### config.mk
export PLATFORM = asap7
export DESIGN_NAME = ctrl_relogio
export DESIGN_NICKNAME = d
export VERILOG_FILES = /design/src/rtl/ctrl_relogio.sv
export SDC_FILE = /design/constraint.sdc
export NUM_CORES = 1
export LEC_CHECK = 0
export ABC_AREA = 1
export BUFFER_PORTS_ARGS = -buffer_cell BUFx4_ASAP7_75t_R
export CAP_MARGIN = 20
export CORE_UTILIZATION = 54
export CORNER = BC
export CTS_CLUSTER_SIZE = 20
export DETAILED_ROUTE_END_ITERATION = 7
export PLACE_DENSITY = 0.89
export SLEW_MARGIN = 25
export SYNTH_ARGS = -nofsm -noshare
export SYNTH_HDL_FRONTEND = slang
export SYNTH_SLANG_ARGS = --single-unit
### constraint.sdc
# times in ps, capacitances in fF
create_clock -name ctrl_clock -period 190 [get_ports ctrl_clock]
set_input_delay 9.5 -clock ctrl_clock [delete_from_list [all_inputs] [get_ports ctrl_clock]]
set_output_delay 9.5 -clock ctrl_clock [all_outputs]
set_load 3 [all_outputs]
### src/rtl/ctrl_relogio.sv
// Clock controller: 1 Hz tick divider, seconds/minutes/hours increment pulses with carries,
// button-driven time-setting FSM (RUN -> SET_H -> SET_M -> RUN) and display blink enables.
module ctrl_relogio #(
  parameter int TICK_DIV  = 50_000_000,
  parameter int BLINK_DIV = 12_500_000
) (
  input  logic       ctrl_clock,
  input  logic       ctrl_reset,
  input  logic       ctrl_btn_modo,
  input  logic       ctrl_btn_inc,
  input  logic [2:0] ctrl_seg_msd,
  input  logic [3:0] ctrl_seg_lsd,
  input  logic [2:0] ctrl_min_msd,
  input  logic [3:0] ctrl_min_lsd,
  output logic       ctrl_inc_seg,
  output logic       ctrl_inc_min,
  output logic       ctrl_inc_hora,
  output logic       ctrl_zera_seg,
  output logic [1:0] ctrl_modo,
  output logic       ctrl_vis_h,
  output logic       ctrl_vis_m
);

  localparam int DW = (TICK_DIV > 1) ? $clog2(TICK_DIV) : 1;
  localparam int BW = (BLINK_DIV > 1) ? $clog2(BLINK_DIV) : 1;
  localparam logic [DW-1:0] DIV_LAST   = DW'(TICK_DIV - 1);
  localparam logic [BW-1:0] BLINK_LAST = BW'(BLINK_DIV - 1);

  typedef enum logic [1:0] {
    RUN   = 2'd0,
    SET_H = 2'd1,
    SET_M = 2'd2
  } modo_t;

  modo_t         state_q, state_d;
  logic [DW-1:0] div_q, div_d;
  logic [BW-1:0] blink_cnt_q, blink_cnt_d;
  logic          flag_q, flag_d;
  logic          modo_prev_q, inc_prev_q;
  logic          inc_seg_q, inc_seg_d;
  logic          inc_min_q, inc_min_d;
  logic          inc_hora_q, inc_hora_d;
  logic          zera_q, zera_d;

  logic modo_edge, inc_edge, tick, seg_59, min_59;

  assign modo_edge = ctrl_btn_modo & ~modo_prev_q;
  assign inc_edge  = ctrl_btn_inc & ~inc_prev_q;
  assign tick      = (div_q == DIV_LAST);
  assign seg_59    = (ctrl_seg_msd == 3'd5) && (ctrl_seg_lsd == 4'd9);
  assign min_59    = (ctrl_min_msd == 3'd5) && (ctrl_min_lsd == 4'd9);

  always_comb begin
    state_d     = state_q;
    div_d       = div_q;
    blink_cnt_d = blink_cnt_q;
    flag_d      = flag_q;
    inc_seg_d   = 1'b0;
    inc_min_d   = 1'b0;
    inc_hora_d  = 1'b0;
    zera_d      = 1'b0;

    // A mode edge always wins; a coincident tick or increment edge is dropped.
    case (state_q)
      RUN: begin
        if (modo_edge) begin
          state_d = SET_H;
          div_d   = '0;
        end else begin
          div_d = tick ? '0 : div_q + DW'(1);
          if (tick) begin
            inc_seg_d  = 1'b1;
            inc_min_d  = seg_59;
            inc_hora_d = seg_59 & min_59;
          end
        end
      end
      SET_H: begin
        div_d = '0;
        if (modo_edge) state_d = SET_M;
        else if (inc_edge) inc_hora_d = 1'b1;
      end
      SET_M: begin
        div_d = '0;
        if (modo_edge) begin
          state_d = RUN;
          zera_d  = 1'b1;
        end else if (inc_edge) begin
          inc_min_d = 1'b1;
        end
      end
      default: begin
        state_d = RUN;
        div_d   = '0;
      end
    endcase

    // Blink phase is parked at (0, visible) whenever RUN is involved, so each adjust session starts visible.
    if (state_q == RUN || state_d == RUN) begin
      blink_cnt_d = '0;
      flag_d      = 1'b1;
    end else if (blink_cnt_q == BLINK_LAST) begin
      blink_cnt_d = '0;
      flag_d      = ~flag_q;
    end else begin
      blink_cnt_d = blink_cnt_q + BW'(1);
    end
  end

  always_ff @(posedge ctrl_clock) begin
    if (ctrl_reset) begin
      state_q     <= RUN;
      div_q       <= '0;
      blink_cnt_q <= '0;
      flag_q      <= 1'b1;
      modo_prev_q <= 1'b0;
      inc_prev_q  <= 1'b0;
      inc_seg_q   <= 1'b0;
      inc_min_q   <= 1'b0;
      inc_hora_q  <= 1'b0;
      zera_q      <= 1'b0;
    end else begin
      state_q     <= state_d;
      div_q       <= div_d;
      blink_cnt_q <= blink_cnt_d;
      flag_q      <= flag_d;
      modo_prev_q <= ctrl_btn_modo;
      inc_prev_q  <= ctrl_btn_inc;
      inc_seg_q   <= inc_seg_d;
      inc_min_q   <= inc_min_d;
      inc_hora_q  <= inc_hora_d;
      zera_q      <= zera_d;
    end
  end

  assign ctrl_inc_seg  = inc_seg_q;
  assign ctrl_inc_min  = inc_min_q;
  assign ctrl_inc_hora = inc_hora_q;
  assign ctrl_zera_seg = zera_q;
  assign ctrl_modo     = state_q;
  assign ctrl_vis_h    = (state_q != SET_H) | flag_q;
  assign ctrl_vis_m    = (state_q != SET_M) | flag_q;

endmodule

==> qor.tcl, run 1 <==
set qor(status) {finished clean}
set qor(fin_total_pwr_mw) 0.8873
set qor(crit_path_max_cell_delay_ps) 48
set qor(vias_in_the_first_global_route) 3074
set qor(max-cap-violations) 0
set qor(cts-buffers-inserted) 9
set qor(routed_wl_um) 778
set qor(critical_path.cell_chain) {NOR2x2, NAND2x2, OR2x6, NOR2x2, AOI21x1, BUFx6f, INVx1, AOI21x1}
set qor(worst_r2r_path_depth) 8
set qor(areaGrowthSynthToFinish_pct) 21.51
set qor(placed_area_um2) 52.82
set qor(synthesis.instances) 373
set qor(via_count) 3139
set qor(finalWeightedCongestion) 0.5328
set qor(core_area_um2) 84.77
set qor(timing.critical_path.buf_inv) 2
set qor(clock_tree_buf_depth) 2
set qor(insertion_delay_ps) 46
set qor(routed_length_per_placed_instance_um) 1.479
set qor(achievable-frequency_mhz) 5469
set qor(end_kind) {flop}
set qor(post_route_cells_drive_above_1_share_pct) 32.10
set qor(worst_setup_path_start_kind) {flop}
set qor(grt_max_degree) 15
set qor(crit_path_max_fanout) 14
set qor(timing.final.crit_share_pct) 96.24
set qor(detail_route.vias_per_cell) 5.968
set qor(insertedDiodeCount) 0
set qor(timing.critical_path.depth) 8
set qor(tns_ps) 0
set qor(path_clk_slew_ps) 25
set qor(p_per_area_nw_per_um2) 15770
set qor(postSynthRegisterBits) 59
set qor(setup_viol) 0
set qor(cts_tree) {done}
set qor(worst_pin_slew_ps) 40.15
set qor(critical_path_required_ps) 227
set qor(place_hpwl_um) 575
set qor(numPortBuffers) 25
set qor(whs_path_depth) 4
set qor(synth_area_per_cell_um2) 0.1241
set qor(postLayoutCellArea_um2) 56.26
set qor(synthesis.area_um2) 46.31
set qor(timing.critical_path.max_delay_family) {simple AND/OR/NAND/NOR gates}
set qor(numClockSinks) 59
set qor(global_route_wire_length_before_repair_mm) 1.286
set qor(slew-limit-headroom_pct) 87.45
set qor(timing.critical_path.arrival_ps) 220
set qor(hold_violations) 0
set qor(worst_ir_drop_vdd_mv) 5.602
set qor(holdCritPathClass) {in -> reg}
set qor(fin_skew_ps) 4.483
set qor(drt_iter0_markers) 21
set qor(ant_nets) 0
set qor(fin_crit_ps) 182.9
set qor(die_y_um) 11.26
set qor(groute.usage.overall_pct) 7.883
set qor(grt_total_ovfl) 0
set qor(synth_flop_cell) {DFFHQNx1_ASAP7_75t_R}
set qor(critical_path_start_end_classification) {reg -> reg}
set qor(cts.htree.levels) 3
set qor(report.final.slew_viol_count) 0
set qor(critical-path-slowest-cell) {DFFHQNx1_ASAP7_75t_R}
set qor(number_of_synthesis_warnings) 1
set qor(synthDistinctLibCells) 29
set qor(clk_root_buffer_cell) {BUFx2_ASAP7_75t_R}
set qor(nets_final) 471
set qor(drcViolationCount) 0
set qor(share_of_the_yosys_chip_area_belonging_to_registers_pct) 37.15
set qor(io-pin-count) 26
set qor(start_util_pct) 54.63
set qor(dr.pass1.iters) 3
set qor(die_width_um) 11.26
set qor(design.die.area_um2) 126.8
set qor(p_leak_nw) 36.81
set qor(synth_async_sr_flop_share_pct) 0
set qor(num_rows) 34
set qor(synthesis.nets) 391
## synthesized netlist by cell type (3+ instances only)
cell type,n,share of area [%]
INVx1_ASAP7_75t_R,63,6.0
DFFHQNx1_ASAP7_75t_R,59,37
NAND2x1_ASAP7_75t_R,49,9.3
NOR2x1_ASAP7_75t_R,46,8.7
AND3x1_ASAP7_75t_R,35,6.6
AND2x2_ASAP7_75t_R,16,3.0
NAND3x1_ASAP7_75t_R,16,5.5
AOI21x1_ASAP7_75t_R,12,3.0
OAI21x1_ASAP7_75t_R,12,3.0
AND4x1_ASAP7_75t_R,7,1.5
AO21x1_ASAP7_75t_R,6,1.1
NOR2x2_ASAP7_75t_R,6,1.9
OA21x2_ASAP7_75t_R,6,1.3
XOR2x2_ASAP7_75t_R,6,2.1
NAND2x2_ASAP7_75t_R,4,1.3
NOR3x1_ASAP7_75t_R,4,1.4
OR2x2_ASAP7_75t_R,4,0.76
OR4x1_ASAP7_75t_R,4,0.88
XNOR2x2_ASAP7_75t_R,4,1.4
BUFx6f_ASAP7_75t_R,3,0.94
INVx2_ASAP7_75t_R,3,0.38
## report_power, final
part	total [mW]	switching [mW]	internal [mW]
registers	0.474	0.00402	0.470
logic	0.0672	0.0349	0.0323
clock network	0.347	0.180	0.166
total	0.887	0.219	0.668
## kinds of logic after synthesis
family,synth area share [%]
AND/OR/NAND/NOR,43.26
AO/OA/AOI/OAI,8.501
flip-flops,37.15
buffers and inverters,7.620
XOR/XNOR,3.463
## worst min-delay path, delay by kind of cell
family | cells | cell delay (ps)
buffers and inverters | 3 | 41
and+or+nand+nor | 1 | 13
## through the flow
step | util, % | hold WS (ps) | setup slack, ps | instances
floorplan | - | 4.234 | 4.576 | 373
CTS | 64.95 | 0.1991 | 4.918 | 515
global placement | 62.32 | 23.88 | 7.036 | 490
finish | 66.37 | 4.437 | 7.150 | 526
global route | 66.37 | 2.464 | -0.1020 | 526
detailed placement | 62.32 | 24.05 | 3.670 | 490
## layout make-up
type | instances | area, um^2
tap | 68 | 1.983
clock inverter | 3 | 0.2187
inverter | 67 | 3.003
clock buffer | 13 | 1.356
fill | 375 | 28.50
multi-input combinational | 243 | 25.78
timing repair buffer | 73 | 6.721
sequential | 59 | 17.20
## layer usage
layer	part of all wire, %	vias to the layer above	global-route usage, %	wire length (um)
M2	36	1667	16.00	282
M3	55	110	16.98	425
M6	0	0	0	0
M7	0	-	0	0
M4	4.8	35	2.551	37
M1	-	1327	-	-
M5	4.0	0	2.714	31
## cells in the final DEF (no fill, tap or decap), types with 4 or more instances in the layout
| master | Yosys | layout |
|---|---|---|
| AND2x2_ASAP7_75t_R | 16 | 16 |
| AND3x1_ASAP7_75t_R | 35 | 34 |
| AND4x1_ASAP7_75t_R | 7 | 7 |
| AO21x1_ASAP7_75t_R | 6 | 6 |
| AOI21x1_ASAP7_75t_R | 12 | 12 |
| BUFx2_ASAP7_75t_R | 0 | 21 |
| BUFx3_ASAP7_75t_R | 1 | 36 |
| BUFx4_ASAP7_75t_R | 0 | 25 |
| DFFHQNx1_ASAP7_75t_R | 59 | 59 |
| INVx1_ASAP7_75t_R | 63 | 63 |
| INVx3_ASAP7_75t_R | 1 | 4 |
| NAND2x1_ASAP7_75t_R | 49 | 48 |
| NAND2x2_ASAP7_75t_R | 4 | 5 |
| NAND3x1_ASAP7_75t_R | 16 | 16 |
| NOR2x1_ASAP7_75t_R | 46 | 46 |
| NOR2x2_ASAP7_75t_R | 6 | 6 |
| OA21x2_ASAP7_75t_R | 6 | 6 |
| OAI21x1_ASAP7_75t_R | 12 | 12 |
| OR2x2_ASAP7_75t_R | 4 | 4 |
| OR4x1_ASAP7_75t_R | 4 | 4 |
| XNOR2x2_ASAP7_75t_R | 4 | 4 |
| XOR2x2_ASAP7_75t_R | 6 | 6 |
## what timing repair did
item                       in CTS  in global routing
setup endpoints to repair       0                 10
hold buffers                    9                  1
resized for setup               0                  3
setup buffers                   0                 10
hold endpoints to repair        8                  1
## registers in the layout, indices dropped and copies added (netlist names)
signal         count
ctrl_inc_seg       1
ctrl_zera_seg      1
ctrl_inc_min       1
ctrl_modo          2
ctrl_inc_hora      1
blink_cnt_q       24
div_q             26
modo_prev_q        1
inc_prev_q         1
flag_q             1
## final timing paths
check / startpoint / slack (ps) / endpoint
setup / recovery: blink_cnt_q[1] / 7 / blink_cnt_q[23]
hold reg to reg: blink_cnt_q[13] / 41 / blink_cnt_q[13]
setup reg to reg: blink_cnt_q[1] / 7 / blink_cnt_q[23]
hold / removal: ctrl_btn_modo / 4 / modo_prev_q
Power figures use the tool's default switching activity.
==> inputs of run 2 (changes only) <==
Settings changed: CORE_UTILIZATION 54 to 60, PLACE_DENSITY 0.89 to 0.93.
Clock period 190 ps to 180 ps, I/O delays scaled along.
==> run 2 against run 1 <==
Sequential share of layout area down 1.0 points. Flip-flop and latch count is the same. Clock skew down 0.91 ps. Clock power decreased by 6.3%. Sequential power is 5.5% higher. Global-route usage up 1.5 points. Setup slack lost 6.6 ps. Non-clock buffer count up 25. Combinational power rose by 17%. Register-to-register slack got worse by 7 ps. Cell count grew 3.8%. Largest cell class unchanged. Largest power group unchanged.
==> qor.tcl, run 2 (synthesized netlist as in run 1, its figures left out) <==
set qor(clk_root_buffer_cell) {BUFx2_ASAP7_75t_R}
set qor(critical_path_start_end_classification) {reg -> reg}
set qor(detailedPlace.worstSlack_ps) -3.065
set qor(timing.critical_path.arrival_ps) 216
set qor(placed_area_um2) 55.11
set qor(drt_iter0_markers) 69
set qor(postLayoutCellArea_um2) 58.32
set qor(routed_wl_um) 901
set qor(largest_register_ffs) 26
set qor(report.final.slew_viol_count) 0
set qor(hold_violations) 0
set qor(placed_cells_incl_taps) 512
set qor(numPortBuffers) 25
set qor(routed_length_per_placed_instance_um) 1.650
set qor(path_clk_slew_ps) 22
set qor(p_leak_nw) 40.19
set qor(rsz_0062_raised_after_global_routing) {yes}
set qor(groute.usage.overall_pct) 9.370
set qor(grt_max_degree) 13
set qor(num_rows) 32
set qor(setup_viol) 0
set qor(post_route_cells_drive_above_1_share_pct) 36.51
set qor(die_y_um) 10.79
set qor(mostFrequentLayoutCell) {INVx1_ASAP7_75t_R}
set qor(fin_skew_ps) 3.570
set qor(cts-buffers-inserted) 9
set qor(insertedDiodeCount) 0
set qor(critical_path_required_ps) 217
set qor(ant_nets) 0
set qor(via_count) 3355
set qor(vias_in_the_first_global_route) 3340
set qor(hold_worst_slack_ps) 4.729
set qor(final_cell_count_no_fill) 546
set qor(fin_total_pwr_mw) 0.9033
set qor(tns_ps) 0
set qor(drcViolationCount) 0
set qor(global_route_wire_length_before_repair_mm) 1.387
set qor(nets_final) 496
set qor(fin_crit_ps) 179.4
set qor(setup_ws_ps) 0.5609
set qor(areaGrowthSynthToFinish_pct) 25.94
set qor(dr.pass1.iters) 4
set qor(design.die.area_um2) 116.3
set qor(place_hpwl_um) 622.5
set qor(achievable-frequency_mhz) 5573
set qor(holdCritPathClass) {in -> reg}
set qor(grt_total_ovfl) 0
set qor(status) {finished clean}
set qor(cts.htree.levels) 3
set qor(insertion_delay_ps) 45
set qor(io-pin-count) 26
set qor(largest-register) {div_q}
set qor(max-cap-violations) 0
set qor(reg2reg_setup_slack_ps) 0.6
set qor(worst_pin_slew_ps) 47.28
set qor(end_kind) {flop}
set qor(worst_setup_path_start_kind) {flop}
set qor(finalWeightedCongestion) 0.5416
set qor(final_cell_mix) {INVx1_ASAP7_75t_R, BUFx3_ASAP7_75t_R, DFFHQNx1_ASAP7_75t_R}
set qor(timing.final.crit_share_pct) 99.69
set qor(cts_tree) {done}
set qor(numClockSinks) 59
set qor(die_width_um) 10.79
set qor(crit_path_max_fanout) 10
set qor(slew-limit-headroom_pct) 85.22
set qor(core_area_um2) 75.58
set qor(start_util_pct) 61.27
set qor(clock_tree_buf_depth) 2
set qor(p_per_area_nw_per_um2) 15490
set qor(worst_ir_drop_vdd_mv) 4.913
set qor(detail_route.vias_per_cell) 6.145
set qor(finalCoreUtilization_pct) 77.16
-- run 2: area by class of cell --
type | count | area (um^2)
multi-input cells | 243 | 25.81
flip-flops and latches | 59 | 17.25
clock buffers | 14 | 1.268
repair buffers | 98 | 8.996
well taps | 64 | 1.866
clock inverters | 1 | 0.07290
inverters | 67 | 3.062
fillers | 282 | 17.26
-- run 2: final timing paths --
check / from / endpoint / depth (start not counted)
max: blink_cnt_q[1] / blink_cnt_q[14] / 7
min: ctrl_btn_modo / modo_prev_q / 4
max reg2reg: blink_cnt_q[1] / blink_cnt_q[14] / 7
min reg2reg: blink_cnt_q[20] / blink_cnt_q[20] / 2
-- run 2: power by group --
part / switching [mW] / internal [mW] / leakage, nW
clock: 0.178 / 0.147 / 0.930
combinational: 0.0403 / 0.0382 / 29.5
sequential: 0.00408 / 0.496 / 9.81
total: 0.223 / 0.681 / 40.2
-- run 2: critical path, cell delays in order (launching register included) --
cell,delay (ps)
DFFHQNx1_ASAP7_75t_R,49
NOR2x2_ASAP7_75t_R,14
NAND2x2_ASAP7_75t_R,18
OR2x6_ASAP7_75t_R,21
NOR2x2_ASAP7_75t_R,9
AOI21x1_ASAP7_75t_R,16
BUFx3_ASAP7_75t_R,23
AND3x1_ASAP7_75t_R,21
-- run 2: repair_timing --
item	in CTS	in global routing
pin swaps	0	9
cloned	0	2
setup buffers	1	6
hold buffers	9	1
resized for setup	1	12
hold endpoints to repair	8	1
setup endpoints to repair	4	19
-- run 2: routing by layer --
layer	wire length [um]	share of wire (%)	global-route usage, %
M2	293	33	17.48
M4	54	6.0	2.888
M5	32	3.6	3.407
M3	521	58	21.41
M6	0	0	0
M7	0	0	0
==> inputs of run 3 (changes only) <==
Settings changed: REMOVE_ABC_BUFFERS set to 1.
==> run 3 against run 2 <==
The run now ends with setup timing unresolved. Combinational power rose by 3.3%. Sequential share of layout area fell by 0.41 points. Largest power group unchanged. Critical path depth up 1. Flip-flop and latch count did not move. Largest cell class unchanged. Fmax fell by 0.38%. Via count up 3.4%. Critical endpoint is now blink_cnt_q[20]. Final area rose by 1.4%. Clock-buffer cell count up 2.
==> qor.tcl, run 3 (synthesized netlist as in run 1, its figures left out) <==
set qor(timing.critical_path.max_delay_family) {simple AND/OR/NAND/NOR gates}
set qor(critical_path_start_end_classification) {reg -> reg}
set qor(status) {complete, but fails checks}
set qor(largest-register) {div_q}
set qor(setup_ws_ps) -0.1287
set qor(critical_path.cell_chain) {NOR2x2, NAND2x2, OR2x6, NOR2x2, AOI21x1, BUFx6f, OAI21x1, NOR2x2}
set qor(die_width_um) 10.79
set qor(grt_total_ovfl) 0
set qor(mostFrequentLayoutCell) {INVx1_ASAP7_75t_R}
set qor(die_y_um) 10.79
set qor(achievable-frequency_mhz) 5552
set qor(detailedPlace.worstSlack_ps) -3.650
set qor(drcViolationCount) 0
set qor(num_rows) 32
set qor(post_route_cells_drive_above_1_share_pct) 37.30
set qor(fin_crit_ps) 180.1
set qor(top_layer_used) {M5}
set qor(groute.usage.overall_pct) 10.28
set qor(nets_final) 501
set qor(crit_path_max_fanout) 9
set qor(ant_nets) 0
set qor(critical_path.reg2reg.endpoint) {blink_cnt_q[20]}
set qor(finalWeightedCongestion) 0.5475
set qor(cts-buffers-inserted) 9
set qor(m3RoutedLength_um) 593
set qor(cts_tree) {done}
set qor(insertedDiodeCount) 0
set qor(p_leak_nw) 40.98
set qor(critical-path-slowest-cell) {DFFHQNx1_ASAP7_75t_R}
set qor(start_util_pct) 61.27
set qor(fillers) 259
set qor(max-cap-violations) 0
set qor(areaGrowthSynthToFinish_pct) 27.71
set qor(worst_r2r_path_depth) 8
set qor(slew-limit-headroom_pct) 87.67
set qor(design.die.area_um2) 116.3
set qor(grt_max_degree) 12
set qor(hold_violations) 0
set qor(dr.pass1.iters) 3
set qor(vias_in_the_first_global_route) 3475
set qor(holdCritPathClass) {in -> reg}
set qor(detail_route.vias_per_cell) 6.283
set qor(clock_tree_buf_depth) 2
set qor(worst_pin_slew_ps) 39.47
set qor(m4RoutedLength_um) 65
set qor(critical_path_required_ps) 218
set qor(fin_skew_ps) 4.200
set qor(via_count) 3468
set qor(min_from) {ctrl_btn_modo}
set qor(rsz_0062_raised_after_global_routing) {yes}
set qor(worst_ir_drop_vdd_mv) 4.448
set qor(min_to) {modo_prev_q}
set qor(timing.critical_path.arrival_ps) 218
set qor(timing.critical_path.buf_inv) 1
set qor(setup_viol) 2
set qor(reg2reg_setup_slack_ps) -0.1
set qor(violated_checks) {setup timing}
set qor(io-pin-count) 26
set qor(tns_ps) -0.2181
set qor(hold_worst_slack_ps) 5.241
set qor(routed_length_per_placed_instance_um) 1.792
set qor(routed_wl_um) 989
set qor(insertion_delay_ps) 46
set qor(cts.htree.levels) 3
set qor(core_area_um2) 75.58
set qor(critical_path.reg2reg.startpoint) {blink_cnt_q[1]}
set qor(p_per_area_nw_per_um2) 15800
set qor(timing.final.crit_share_pct) 100.1
set qor(path_clk_slew_ps) 25
set qor(global_route_wire_length_before_repair_mm) 1.482
set qor(clk_root_buffer_cell) {BUFx2_ASAP7_75t_R}
set qor(wirelength_m2_um) 302
set qor(fin_total_pwr_mw) 0.9344
set qor(numClockSinks) 59
set qor(numPortBuffers) 25
set qor(crit_path_max_cell_delay_ps) 48
set qor(crit_top_cell) {NOR2x2_ASAP7_75t_R}
set qor(drt_iter0_markers) 47
set qor(worst_setup_path_start_kind) {flop}
set qor(report.final.slew_viol_count) 0
set qor(whs_path_depth) 4
set qor(setup.worst_path.start) {blink_cnt_q[1]}
set qor(place_hpwl_um) 633.6
set qor(final_cell_mix) {INVx1_ASAP7_75t_R, BUFx3_ASAP7_75t_R, DFFHQNx1_ASAP7_75t_R}
set qor(end_kind) {flop}
set qor(largest_register_ffs) 26
-- run 3: routing by layer --
layer	global-route usage [%]	vias to the layer above
M1	-	1389
M2	17.36	1852
M3	25.60	186
M4	3.244	41
M5	2.852	0
M6	0	0
M7	0	-
-- run 3: layout make-up --
| class | instances | area [um^2] | share of cell area [%] |
|---|---|---|---|
| Clock buffer | 16 | 1.502 | 2.539 |
| Multi-Input combinational cell | 243 | 25.88 | 43.76 |
| Timing Repair Buffer | 103 | 9.579 | 16.20 |
| Sequential cell | 59 | 17.25 | 29.17 |
| Inverter | 67 | 3.062 | 5.178 |
| Tap cell | 64 | 1.866 | 3.156 |
-- run 3: power breakdown --
part / internal (mW) / switching, mW / leakage, nW / total, mW
sequential: 0.496 / 0.00423 / 9.80 / 0.500
combinational: 0.0397 / 0.0413 / 30.1 / 0.0811
clock: 0.170 / 0.183 / 1.05 / 0.353
total: 0.706 / 0.229 / 41.0 / 0.934
-- run 3: what timing repair did --
item                       4_1_cts  5_1_grt
pin swaps                        2        7
gates cloned                     0        1
hold buffers                     9        1
hold endpoints to repair         8        1
setup endpoints to repair        4       25
gates resized for setup          2       11
setup buffers                    2        7
-- run 3: worst register-to-register path, stage by stage (launching register included) --
cell and delay [ps]:
DFFHQNx1_ASAP7_75t_R 48, NOR2x2_ASAP7_75t_R 15, NAND2x2_ASAP7_75t_R 15, OR2x6_ASAP7_75t_R 21, NOR2x2_ASAP7_75t_R 10, AOI21x1_ASAP7_75t_R 19, BUFx6f_ASAP7_75t_R 21, OAI21x1_ASAP7_75t_R 15
NOR2x2_ASAP7_75t_R 8
-- run 3: metrics by stage --
stage	utilization [%]	std cells	cell area [um^2]
after floorplan	-	369	45.78
after global placement	73.51	516	55.56
after detailed placement	73.51	516	55.56
after CTS	76.70	543	57.97
after global routing	78.24	552	59.14
final	78.24	552	59.14
-- run 3: worst max-delay path by stage --
stage | endpoint | cells after the start
after floorplan | blink_cnt_q[23] | 7
after global placement | div_q[14] | 6
after detailed placement | blink_cnt_q[12] | 8
after CTS | div_q[25] | 9
after global routing | blink_cnt_q[12] | 8
final | blink_cnt_q[20] | 8
